**src/rtl/wm_pkg.sv**
```systemverilog
// rtl/wm_pkg.sv - shared types and constants for the washing-machine balance keeper
package wm_pkg;

  // Saturation ceiling of the customer balance, BCD.
  localparam logic [11:0] BAL_MAX = 12'h999;

  // One BCD digit.
  typedef logic [3:0] bcd_digit_t;

  // Coin values as 3-digit BCD operands.
  localparam logic [11:0] COIN_VAL_1  = 12'h001;
  localparam logic [11:0] COIN_VAL_5  = 12'h005;
  localparam logic [11:0] COIN_VAL_10 = 12'h010;

  // Charge handling FSM.
  typedef enum logic [1:0] {
    IDLE     = 2'd0,
    CMP      = 2'd1,
    RESP     = 2'd2,
    WAIT_REL = 2'd3
  } state_t;

endpackage

```
**src/rtl/balance_ctrl_if.sv**
```systemverilog
// rtl/balance_ctrl_if.sv - billing-side bus of the balance keeper
// master: billing (drives charge_req/price, reads balance and pulses)
// slave : balance_ctrl
//   charge_req   level request, price must stay stable while high
//   price        BCD price, 3 nibbles
//   bal          current balance, BCD, registered
//   charge_ack   1-cycle pulse, deduction done
//   charge_nak   1-cycle pulse, insufficient funds or invalid price
//   refund_pulse 1-cycle pulse, balance cleared
interface balance_ctrl_if;
  logic        charge_req;
  logic [11:0] price;
  logic [11:0] bal;
  logic        charge_ack;
  logic        charge_nak;
  logic        refund_pulse;

  modport master (
    output charge_req, price,
    input  bal, charge_ack, charge_nak, refund_pulse
  );

  modport slave (
    input  charge_req, price,
    output bal, charge_ack, charge_nak, refund_pulse
  );
endinterface

```
**src/rtl/debounce.sv**
```systemverilog
// rtl/debounce.sv - button debouncer with rising-edge pulse
// Ports:
//   clk   system clock
//   rst   asynchronous active-low reset
//   din   raw button level
//   pulse 1-cycle pulse on a debounced rising edge
// Latency from a stable raw edge to pulse is DB_CYCLES+2 cycles:
// two synchronizer flops, then DB_CYCLES cycles of disagreement with
// the accepted level before the new level is taken.
module debounce #(
  parameter int DB_CYCLES = 2_000_000
) (
  input  logic clk,
  input  logic rst,
  input  logic din,
  output logic pulse
);

  localparam int CW = $clog2(DB_CYCLES + 1);

  logic          sync1;
  logic          sync2;
  logic          level;
  logic [CW-1:0] cnt;

  always_ff @(posedge clk or negedge rst) begin
    if (!rst) begin
      sync1 <= 1'b0;
      sync2 <= 1'b0;
      level <= 1'b0;
      cnt   <= '0;
      pulse <= 1'b0;
    end else begin
      sync1 <= din;
      sync2 <= sync1;
      pulse <= 1'b0;
      if (sync2 == level) begin
        // Any bounce back to the accepted level restarts the count.
        cnt <= '0;
      end else if (cnt == CW'(DB_CYCLES - 1)) begin
        cnt   <= '0;
        level <= sync2;
        pulse <= sync2;   // only the rising edge produces a pulse
      end else begin
        cnt <= cnt + CW'(1);
      end
    end
  end

endmodule

```
**src/rtl/balance_ctrl.sv**
```systemverilog
// rtl/balance_ctrl.sv - customer balance keeper: coins, charge, refund
// Ports:
//   clk    system clock
//   rst    asynchronous active-low reset
//   coin   raw coin buttons: bit0 +1, bit1 +5, bit2 +10
//   refund raw refund button
//   bus    billing bus (charge_req, price, bal, charge_ack, charge_nak, refund_pulse)
module balance_ctrl #(
  parameter int          DB_CYCLES = 2_000_000,
  parameter logic [11:0] BAL_MAX   = wm_pkg::BAL_MAX
) (
  input  logic           clk,
  input  logic           rst,
  input  logic [2:0]     coin,
  input  logic           refund,
  balance_ctrl_if.slave  bus
);

  import wm_pkg::*;

  // Per-digit BCD add; bit 12 is the carry out of the hundreds digit.
  function automatic logic [12:0] bcd_add(input logic [11:0] a, input logic [11:0] b);
    logic [4:0]  s;
    logic        c;
    logic [11:0] r;
    c = 1'b0;
    r = '0;
    for (int i = 0; i < 3; i++) begin
      s = {1'b0, bcd_digit_t'(a[i*4 +: 4])} + {1'b0, bcd_digit_t'(b[i*4 +: 4])} + {4'd0, c};
      if (s > 5'd9) s = s + 5'd6;
      r[i*4 +: 4] = s[3:0];
      c           = s[4];
    end
    return {c, r};
  endfunction

  // Per-digit BCD subtract with borrow; caller guarantees a >= b.
  function automatic logic [11:0] bcd_sub(input logic [11:0] a, input logic [11:0] b);
    logic [4:0]  d;
    logic        br;
    logic [11:0] r;
    br = 1'b0;
    r  = '0;
    for (int i = 0; i < 3; i++) begin
      d  = {1'b0, bcd_digit_t'(a[i*4 +: 4])} - {1'b0, bcd_digit_t'(b[i*4 +: 4])} - {4'd0, br};
      br = d[4];
      if (br) d = d + 5'd10;
      r[i*4 +: 4] = d[3:0];
    end
    return r;
  endfunction

  function automatic logic bcd_valid(input logic [11:0] v);
    return (v[3:0] <= 4'd9) && (v[7:4] <= 4'd9) && (v[11:8] <= 4'd9);
  endfunction

  // Debounced button pulses.
  logic [2:0] coin_p;
  logic       refund_p;

  for (genvar g = 0; g < 3; g++) begin : g_coin_db
    debounce #(.DB_CYCLES(DB_CYCLES)) u_db (
      .clk   (clk),
      .rst   (rst),
      .din   (coin[g]),
      .pulse (coin_p[g])
    );
  end

  debounce #(.DB_CYCLES(DB_CYCLES)) u_db_refund (
    .clk   (clk),
    .rst   (rst),
    .din   (refund),
    .pulse (refund_p)
  );

  state_t      state, state_nxt;
  logic [11:0] bal_q, bal_nxt;
  logic [11:0] price_q, price_nxt;
  logic [11:0] diff_q, diff_nxt;
  logic        ok_q, ok_nxt;
  logic [2:0]  pend_q, pend_nxt;
  logic        refund_q, refund_nxt;
  logic        ack_q, ack_nxt;
  logic        nak_q, nak_nxt;
  logic        rp_q, rp_nxt;

  // This cycle's pulses count as pending at once, so a coin lands one
  // cycle after its pulse and nothing arriving during a charge is lost.
  logic [2:0]  pend_eff;
  logic        refund_eff;
  logic [2:0]  coin_sel;
  logic [11:0] coin_val;
  logic [12:0] coin_sum;
  logic [11:0] coin_bal;

  assign pend_eff   = pend_q | coin_p;
  assign refund_eff = refund_q | refund_p;

  // Highest-value pending coin wins.
  always_comb begin
    coin_sel = 3'b000;
    coin_val = 12'h000;
    if (pend_eff[2]) begin
      coin_sel = 3'b100;
      coin_val = COIN_VAL_10;
    end else if (pend_eff[1]) begin
      coin_sel = 3'b010;
      coin_val = COIN_VAL_5;
    end else if (pend_eff[0]) begin
      coin_sel = 3'b001;
      coin_val = COIN_VAL_1;
    end
  end

  // Valid BCD values compare correctly as plain binary.
  assign coin_sum = bcd_add(bal_q, coin_val);
  assign coin_bal = (coin_sum[12] || (coin_sum[11:0] > BAL_MAX)) ? BAL_MAX : coin_sum[11:0];

  always_comb begin
    state_nxt  = state;
    bal_nxt    = bal_q;
    price_nxt  = price_q;
    diff_nxt   = diff_q;
    ok_nxt     = ok_q;
    pend_nxt   = pend_eff;
    refund_nxt = refund_eff;
    ack_nxt    = 1'b0;
    nak_nxt    = 1'b0;
    rp_nxt     = 1'b0;
    case (state)
      IDLE: begin
        if (bus.charge_req) begin
          price_nxt = bus.price;
          state_nxt = CMP;
        end else if (refund_eff) begin
          bal_nxt    = 12'h000;
          rp_nxt     = 1'b1;
          refund_nxt = 1'b0;
        end else if (|pend_eff) begin
          bal_nxt  = coin_bal;
          pend_nxt = pend_eff & ~coin_sel;
        end
      end
      CMP: begin
        ok_nxt    = bcd_valid(price_q) && (bal_q >= price_q);
        diff_nxt  = bcd_sub(bal_q, price_q);
        state_nxt = RESP;
      end
      RESP: begin
        if (ok_q) begin
          bal_nxt = diff_q;
          ack_nxt = 1'b1;
        end else begin
          nak_nxt = 1'b1;
        end
        state_nxt = WAIT_REL;
      end
      WAIT_REL: begin
        if (!bus.charge_req) state_nxt = IDLE;
      end
      default: state_nxt = IDLE;
    endcase
  end

  always_ff @(posedge clk or negedge rst) begin
    if (!rst) state <= IDLE;
    else      state <= state_nxt;
  end

  always_ff @(posedge clk or negedge rst) begin
    if (!rst) begin
      bal_q    <= 12'h000;
      price_q  <= 12'h000;
      diff_q   <= 12'h000;
      ok_q     <= 1'b0;
      pend_q   <= 3'b000;
      refund_q <= 1'b0;
      ack_q    <= 1'b0;
      nak_q    <= 1'b0;
      rp_q     <= 1'b0;
    end else begin
      bal_q    <= bal_nxt;
      price_q  <= price_nxt;
      diff_q   <= diff_nxt;
      ok_q     <= ok_nxt;
      pend_q   <= pend_nxt;
      refund_q <= refund_nxt;
      ack_q    <= ack_nxt;
      nak_q    <= nak_nxt;
      rp_q     <= rp_nxt;
    end
  end

  assign bus.bal          = bal_q;
  assign bus.charge_ack   = ack_q;
  assign bus.charge_nak   = nak_q;
  assign bus.refund_pulse = rp_q;

endmodule

```
**src/flat_wrapper.sv**
```systemverilog
// flat-port wrapper written by rule: the top's interface ports become plain ports
module balance_ctrl_flat import wm_pkg::*;
#(
  parameter int          DB_CYCLES = 2_000_000,
  parameter logic [11:0] BAL_MAX   = wm_pkg::BAL_MAX
)
  (clk, rst, coin, refund, bus_charge_req, bus_price, bus_bal, bus_charge_ack, bus_charge_nak, bus_refund_pulse);
  balance_ctrl_if bus_i ();
  input  logic clk;
  input  logic rst;
  input  logic [2:0] coin;
  input  logic refund;
  input wire logic [$bits(bus_i.charge_req)-1:0] bus_charge_req;
  input wire logic [$bits(bus_i.price)-1:0] bus_price;
  output wire logic [$bits(bus_i.bal)-1:0] bus_bal;
  output wire logic [$bits(bus_i.charge_ack)-1:0] bus_charge_ack;
  output wire logic [$bits(bus_i.charge_nak)-1:0] bus_charge_nak;
  output wire logic [$bits(bus_i.refund_pulse)-1:0] bus_refund_pulse;
  assign bus_i.charge_req = bus_charge_req;
  assign bus_i.price = bus_price;
  assign bus_bal = bus_i.bal;
  assign bus_charge_ack = bus_i.charge_ack;
  assign bus_charge_nak = bus_i.charge_nak;
  assign bus_refund_pulse = bus_i.refund_pulse;
  balance_ctrl #(.DB_CYCLES(DB_CYCLES), .BAL_MAX(BAL_MAX)) u_core (.clk(clk), .rst(rst), .coin(coin), .refund(refund), .bus(bus_i));
endmodule
```
**config.mk**
```make
export PLATFORM = ihp-sg13g2
export DESIGN_NAME = balance_ctrl_flat
export DESIGN_NICKNAME = d
export VERILOG_FILES = /design/src/rtl/wm_pkg.sv /design/src/rtl/balance_ctrl_if.sv /design/src/rtl/debounce.sv /design/src/rtl/balance_ctrl.sv /design/src/flat_wrapper.sv
export SDC_FILE = /design/constraint.sdc
export NUM_CORES = 1
export LEC_CHECK = 0
export ABC_AREA = 1
export BUFFER_PORTS_ARGS = -buffer_cell sg13g2_buf_2
export CAP_MARGIN = 20
export CORE_ASPECT_RATIO = 0.75
export CORE_MARGIN = 20
export CORE_UTILIZATION = 60
export DETAILED_ROUTE_END_ITERATION = 6
export GPL_ROUTABILITY_DRIVEN = 0
export PLACE_DENSITY = 0.84
export SETUP_SLACK_MARGIN = 0.02
export SLEW_MARGIN = 20
export SYNTH_ARGS = -nofsm -noshare
export SYNTH_HDL_FRONTEND = slang
export SYNTH_SLANG_ARGS = --single-unit
```
**constraint.sdc**
```tcl
create_clock -name clk -period 2.68 [get_ports clk]
set_input_delay 0.536 -clock clk [delete_from_list [all_inputs] [get_ports clk]]
set_output_delay 0.536 -clock clk [all_outputs]
set_load 0.05 [all_outputs]
```
==> flow_summary_export.csv, run 1 <==
group,metric,value,unit
hold_path,holdPathStages,0,
global_route,grt_overflow,0,
clock_network,numClockSinks,146,
synth,synth_top_area_cell,"dfrbpq_1",
clock_network,clk_pin_slew,20,ps
layout,fill_cells,840,
clock_network,insertion_delay,360,ps
global_route,grt_pass1_wl,35.8,mm
die,fp.coreArea,0.0204,mm^2
synth,syn_avg_cell_area,15.6,um^2
placed_design,hpwl,15.7,mm
setup_path,start_kind,"flop",
synth,seq_area_frac_synth,55.4,%
layout,antenna_cells,0,
sta,timing.final.crit_share,89.1,%
pwr,power_density,544,mW/mm^2
setup_path,cp.depth,20,
setup_path,worstSetupEndpointType,"flop",
setup_path,worstRegToRegCells,20,
clock_network,cts_hold_buffers,0,
drt,wl_metal4,966,um
die,start_util,63.2,%
synth,synth_cell_types,28,
setup_path,critPathMaxFanout,8,
sta,hold_viol,0,
setup_path,crit_required,2910,ps
sta,max_slew.worst_pin.slew,314,ps
sta,holdWs,194,ps
sta,rsz0062_at_grt,"no",
drt,wl_per_cell,22.8,um
synth,synth_area_leaders,"dfrbpq_1, nor2_1, nor3_1",
setup_path,cp_common_cell,"nand2_2",
drt,drt_iter0_markers,270,
global_route,antenna_found_initial,0,
drt,drc_errors,0,
pwr,p_total,8.13,mW
drt,vias,5745,
sta,finalMaxSlewViolations,0,
synth,synth_cells,826,
job,maxCapViolations,0,
pwr,p_leak,458,nW
clock_network,cts_tree,"done",
drt,first_pass_iters,5,
sta,setup_viol,0,
drt,wl_metal3,8.69,mm
synth,synth_common_cells,"dfrbpq_1, nor2_1, inv_1, nand2_1, nor3_1",
synth,yosysMostFrequentCell,"dfrbpq_1",
layout,areaGrowthSynthToFinish,15.9,%
synth,ys.warnings.count,1,
setup_path,path_cells,"nor2_2 > nand3_1 > nand2b_2 > xnor2_1 > nand2_2 > inv_2 > o21ai_1 > nand2_2 > o21ai_1 > nor2_2 > a21oi_2 > nand2_2 > nand2_2 > o21ai_1 > inv_1 > o21ai_1 > nand2_2 > inv_2 > nand2_1 > a22oi_1",
drt,wirelength,21.6,mm
sta,max_freq,419,MHz
pwr,ir_worst_vdd,0.00819,V
outcome,violations,"max-fanout violations",
setup_path,r2r-end,"u_core.bus.bal[5]",
drt,avgViaCountPerCell,6.07,
clock_network,clockBufferDepth,3,
layout,nets,953,
die,ios,34,
setup_path,rr_startpoint,"u_core.pend_q[2]",
sta,drv_fanout,1,
placed_design,pre_cts_ws,356,ps
sta,skew,8.91,ps
setup_path,path_class,"reg2reg",
sta,finalSetupTns,0,ps
die,row_count,32,
outcome,status,"complete, but fails checks",
synth,synth_fp_nets,845,
global_route,grt_pass1_vias,5767,
hold_path,hold_end,"u_core.g_coin_db[0].u_db.sync2",
synth,synth_top_area_share,55.4,%
synth,netlist_area,0.0129,mm^2
synth,synth_ff_type,"dfrbpq_1",
layout,drive_gt1_share,17.7,%
setup_path,cp_top_family,"simple AND/OR/NAND/NOR gates",
clock_network,cts_max_level,5,
setup_path,cp.arrival,2610,ps
setup_path,crit_path_max_incr_delay,230,ps
clock_network,cts-buffers-inserted,49,
layout,utilization,73.2,%
setup_path,crit_buf_inv,3,
die,die_x,209,um
drt,wl_metal2,11.9,mm
hold_path,hold_start,"u_core.g_coin_db[0].u_db.sync1",
placed_design,numPortBuffers,33,
setup_path,crit_slowest_cell,"o21ai_1",
sta,fin_ws,293,ps
global_route,grt_usage,8.42,%
die,die_y,167,um
drt,drt.antenna.violating_nets,0,
hold_path,hold_path_class,"reg2reg",
synth,synth-seq-cells,146,
global_route,grt_max_degree,17,
setup_path,reg2reg_slack,290,ps
sta,final.min_clock_period,2390,ps
sta,slew_headroom,87.5,%
die,dieArea,0.0350,mm^2
die,n_tap_cell,0,
clock_network,root_buffer,"buf_8",
## final cells by class
cell class / instances / area [um^2] / share of cell area, %
Inverter: 121 / 691 / 4.62
Multi-Input combinational cell: 545 / 4960 / 33.1
Timing Repair Buffer: 71 / 579 / 3.87
Sequential cell: 146 / 7150 / 47.8
Clock inverter: 14 / 76.2 / 0.509
Clock buffer: 49 / 1500 / 10.1
## flip-flops by register name, indices dropped and copies added, names as in the netlist, 2 cells and up
register / count
u_core.bus.bal: 12
u_core.diff_q: 12
u_core.g_coin_db.u_db.cnt: 63
u_core.g_coin_db.u_db.level: 3
u_core.g_coin_db.u_db.pulse: 3
u_core.g_coin_db.u_db.sync1: 3
u_core.g_coin_db.u_db.sync2: 3
u_core.pend_q: 3
u_core.price_q: 12
u_core.state: 2
u_core.u_db_refund.cnt: 21
## logic make-up (layout without fill, tap and decap cells)
logic type                Yosys count  after routing  share of synthesized area (%)
AOI/OAI and AO/OA                  82             82                           6.25
xor gates and xnor gates           33             33                           3.71
buffers and inverters             135            255                           6.21
DFF                               146            146                           55.4
muxes                               3              3                          0.422
and+or+nand+nor                   427            427                           28.0
## layout by cell type, fill, tap and decap left out, drive strengths merged
cell type and instances:
or2 1, nand2 121, a21oi 51, xnor2 19
nand4 5, a22oi 12, buf 120, mux2 3
xor2 14, nand3 24, nor2 153, nand2b 8
dfrbpq 146, nor2b 25, nor4 5, nor3 85
o21ai 15, inv 135, a21o 4
## through the flow
stage / area [um^2] / std cells
CTS: 15000 / 946
finish: 15000 / 946
floorplan: 12900 / 826
global route: 15000 / 946
global placement: 13400 / 883
detailed placement: 13400 / 883
## routing by layer
layer	vias up	track usage (%)	part of all wire, %
Metal1	2981	-	-
Metal3	156	12.2	40
Metal4	2	0.368	4.5
Metal2	2606	22.4	55
Metal5	-	0	0.014
## where the power goes
part / internal [mW] / switching [mW]
clock network: 1.78 / 0.760
logic: 0.746 / 1.28
registers: 3.38 / 0.187
## how the worst max path moves through the flow
| stage | from | endpoint | slack, ps |
|---|---|---|---|
| global route | u_core.u_db_refund.cnt[0] | u_core.u_db_refund.cnt[20] | 40 |
| detailed placement | u_core.pend_q[2] | u_core.bus.bal[5] | 360 |
| finish | u_core.pend_q[2] | u_core.bus.bal[5] | 290 |
| CTS | u_core.u_db_refund.cnt[0] | u_core.u_db_refund.cnt[20] | 330 |
| floorplan | u_core.bus.bal[1] | u_core.diff_q[11] | 530 |
| global placement | u_core.pend_q[2] | u_core.bus.bal[0] | 510 |
## timing repair
action | in CTS | in global routing
endpoints found under the hold margin | 0 | 0
setup endpoints to repair | 0 | 1
setup buffers | 0 | 0
gates resized for setup | 0 | 1
Power figures use the tool's default switching activity.
==> run 2, diff against run 1 <==
ABC_AREA = unset   (was 1)
CORE_UTILIZATION = 62   (was 60)
PLACE_DENSITY = 0.86   (was 0.84)
==> flow_summary_export.csv, run 2 <==
group,metric,value,unit
die,ios,34,
drt,drc_errors,0,
job,maxCapViolations,0,
synth,synth_top_area_share,48.2,%
pwr,ir_worst_vdd,0.0101,V
synth,synth-seq-cells,146,
drt,drt.antenna.violating_nets,0,
drt,wirelength,25.3,mm
pwr,p_total,8.88,mW
synth,seq_area_frac_synth,48.2,%
layout,top_register,"u_core.g_coin_db.u_db.cnt",
synth,synth_top_area_cell,"dfrbpq_1",
clock_network,cts_tree,"done",
pwr,p_clk_share,28.7,%
setup_path,cp_top_family,"simple AND/OR/NAND/NOR gates",
sta,timing.final.crit_share,85.0,%
outcome,status,"complete, but fails checks",
setup_path,path_cells,"buf_1 > nor2_1 > a22oi_1 > and4_1 > or4_1 > nand4_1 > a21oi_2 > xnor2_1 > a221oi_1 > a221oi_1",
sta,setup_viol,0,
synth,synth_area_leaders,"dfrbpq_1, nor2_1, xnor2_1",
setup_path,crit_path_max_incr_delay,380,ps
layout,largest_reg_flops,63,
synth,ys.warnings.count,1,
clock_network,clockBufferDepth,3,
clock_network,numClockSinks,146,
setup_path,cp.arrival,2510,ps
setup_path,crit_slowest_cell,"nand4_1",
placed_design,hpwl,18.1,mm
clock_network,cts_resized,0,
clock_network,cts-buffers-inserted,49,
setup_path,path_class,"reg2reg",
layout,antenna_cells,0,
sta,max_slew.worst_pin.slew,471,ps
sta,finalSetupTns,0,ps
clock_network,postCtsSetupBuffers,0,
drt,highest_layer,"Metal4",
synth,synth_ff_type,"dfrbpq_1",
layout,biggestRegsByFlops,"u_core.g_coin_db.u_db.cnt: 63 flops, u_core.u_db_refund.cnt: 21 flops",
setup_path,crit_required,2910,ps
sta,max_freq,439,MHz
clock_network,root_buffer,"buf_8",
drt,first_pass_iters,5,
synth,synth_cells,908,
pwr,power_density,539,mW/mm^2
die,dieArea,0.0380,mm^2
die,fp.coreArea,0.0229,mm^2
sta,slew_headroom,81.2,%
placed_design,numPortBuffers,33,
hold_path,hold_path_class,"reg2reg",
clock_network,cts_max_level,5,
synth,synth_common_cells,"dfrbpq_1, nor2_1, nand2_1, xnor2_1, o21ai_1",
setup_path,start_kind,"flop",
drt,wl_per_cell,25.3,um
pwr,combPwrFrac,30.2,%
global_route,grt_overflow,0,
global_route,grt_pass1_wl,41.8,mm
clock_network,clk_pin_slew,30,ps
synth,syn_avg_cell_area,16.3,um^2
layout,final_common_cell,"dfrbpq_1",
drt,avgViaCountPerCell,6.48,
setup_path,worstSetupEndpointType,"flop",
layout,nets,1008,
drt,wl_metal2,12.6,mm
die,die_x,219,um
global_route,grt_usage,9.04,%
drt,drt_iter0_markers,392,
sta,hold_viol,0,
placed_design,placed_cell_area,0.0149,mm^2
drt,vias,6490,
synth,synth_cell_types,37,
sta,skew,8.44,ps
synth,netlist_area,0.0148,mm^2
global_route,grt_max_degree,17,
pwr,switching_share,30.1,%
setup_path,crit_buf_inv,1,
drt,wl_metal4,958,um
layout,fin_cells,1001,
die,die_y,174,um
clock_network,insertion_delay,370,ps
global_route,grt_pass1_vias,6773,
layout,final_area,0.0165,mm^2
die,row_count,34,
pwr,internal-power,6.21,mW
pwr,power.switching,2.68,mW
placed_design,dp_cells,938,
setup_path,cp_common_cell,"a221oi_1",
sta,rsz0062_at_grt,"no",
synth,synth_fp_nets,927,
clock_network,cts_hold_buffers,0,
pwr,pwr-share-seq,41.1,%
sta,finalMaxSlewViolations,0,
setup_path,critPathMaxFanout,7,
drt,wl_metal3,11.7,mm
die,start_util,64.9,%
sta,drv_fanout,1,
outcome,violations,"max-fanout violations",
sta,final.min_clock_period,2280,ps
synth,yosysMostFrequentCell,"dfrbpq_1",
layout,drive_gt1_share,11.0,%
global_route,antenna_found_initial,0,
pwr,p_leak,522,nW
die,n_tap_cell,0,
layout,layout_common_cells,"dfrbpq_1, nor2_1, nand2_1",
layout,areaGrowthSynthToFinish,10.9,%
==> run 2: cell types whose count changed after synthesis, moves of 16 or more <==
cell / change
nor3_1: -67
a221oi_1: +17
nand2_1: -19
buf_4: +16
nand2_2: -30
nand3_1: +21
nor4_1: +16
inv_1: -60
o21ai_1: +37
xor2_1: +26
xnor2_1: +46
buf_1: +22
==> run 2: cell type report <==
class / count / area, um^2
Multi-Input combinational cell: 652 / 6740
Timing Repair Buffer: 94 / 742
Clock buffer: 49 / 1500
Clock inverter: 14 / 76.2
Inverter: 46 / 256
Fill cell: 947 / 6420
Sequential cell: 146 / 7150
==> run 2: per-layer routing <==
layer   global-route usage [%]  vias up
Metal5                       0        -
Metal4                   0.357        0
Metal3                    15.0      192
Metal2                    21.5     2965
Metal1                       -     3333
==> run 2: metrics by stage <==
stage / worst slack, ps / hold WS, ps / util, %
3_5_place_dp: 536 / 188 / 65.0
4_1_cts: 457 / 194 / 72.0
3_3_place_gp: 672 / 185 / 65.0
6_report: 402 / 192 / 72.0
2_1_floorplan: 841 / 184 / -
5_1_grt: 250 / 196 / 72.0
==> run 2: kinds of logic after synthesis <==
kind of cell    count (synthesis)  synth area share, %
buf+inv                       110                 6.43
simple gates                  397                 23.6
xor+xnor                      105                 10.3
flops                         146                 48.2
compound gates                131                 9.18
mux                            19                 2.35
==> run 2: path summary, 6_finish.rpt <==
path / startpoint / to / slack (ps) / depth (start not counted)
setup reg to reg: u_core.bus.bal[2] / u_core.diff_q[10] / 400 / 10
hold reg to reg: u_core.u_db_refund.sync1 / u_core.u_db_refund.sync2 / 190 / 0
hold / removal: u_core.u_db_refund.sync1 / u_core.u_db_refund.sync2 / 190 / 0
setup / recovery: u_core.bus.bal[2] / u_core.diff_q[10] / 400 / 10
max in group asynchronous: rst / u_core.g_coin_db[1].u_db.cnt[4] / 1490 / 4
min in group asynchronous: rst / u_core.g_coin_db[2].u_db.cnt[20] / 460 / 1
==> run 2: power by group through the flow <==
stage / logic (mW) / registers [mW] / clock network, mW
6_report: 2.69 / 3.65 / 2.55
3_5_place_dp: 2.59 / 3.66 / 0
3_3_place_gp: 2.52 / 3.65 / 0
2_1_floorplan: 2.17 / 3.69 / 0
5_1_grt: 2.91 / 3.68 / 2.67
4_1_cts: 2.62 / 3.64 / 2.56
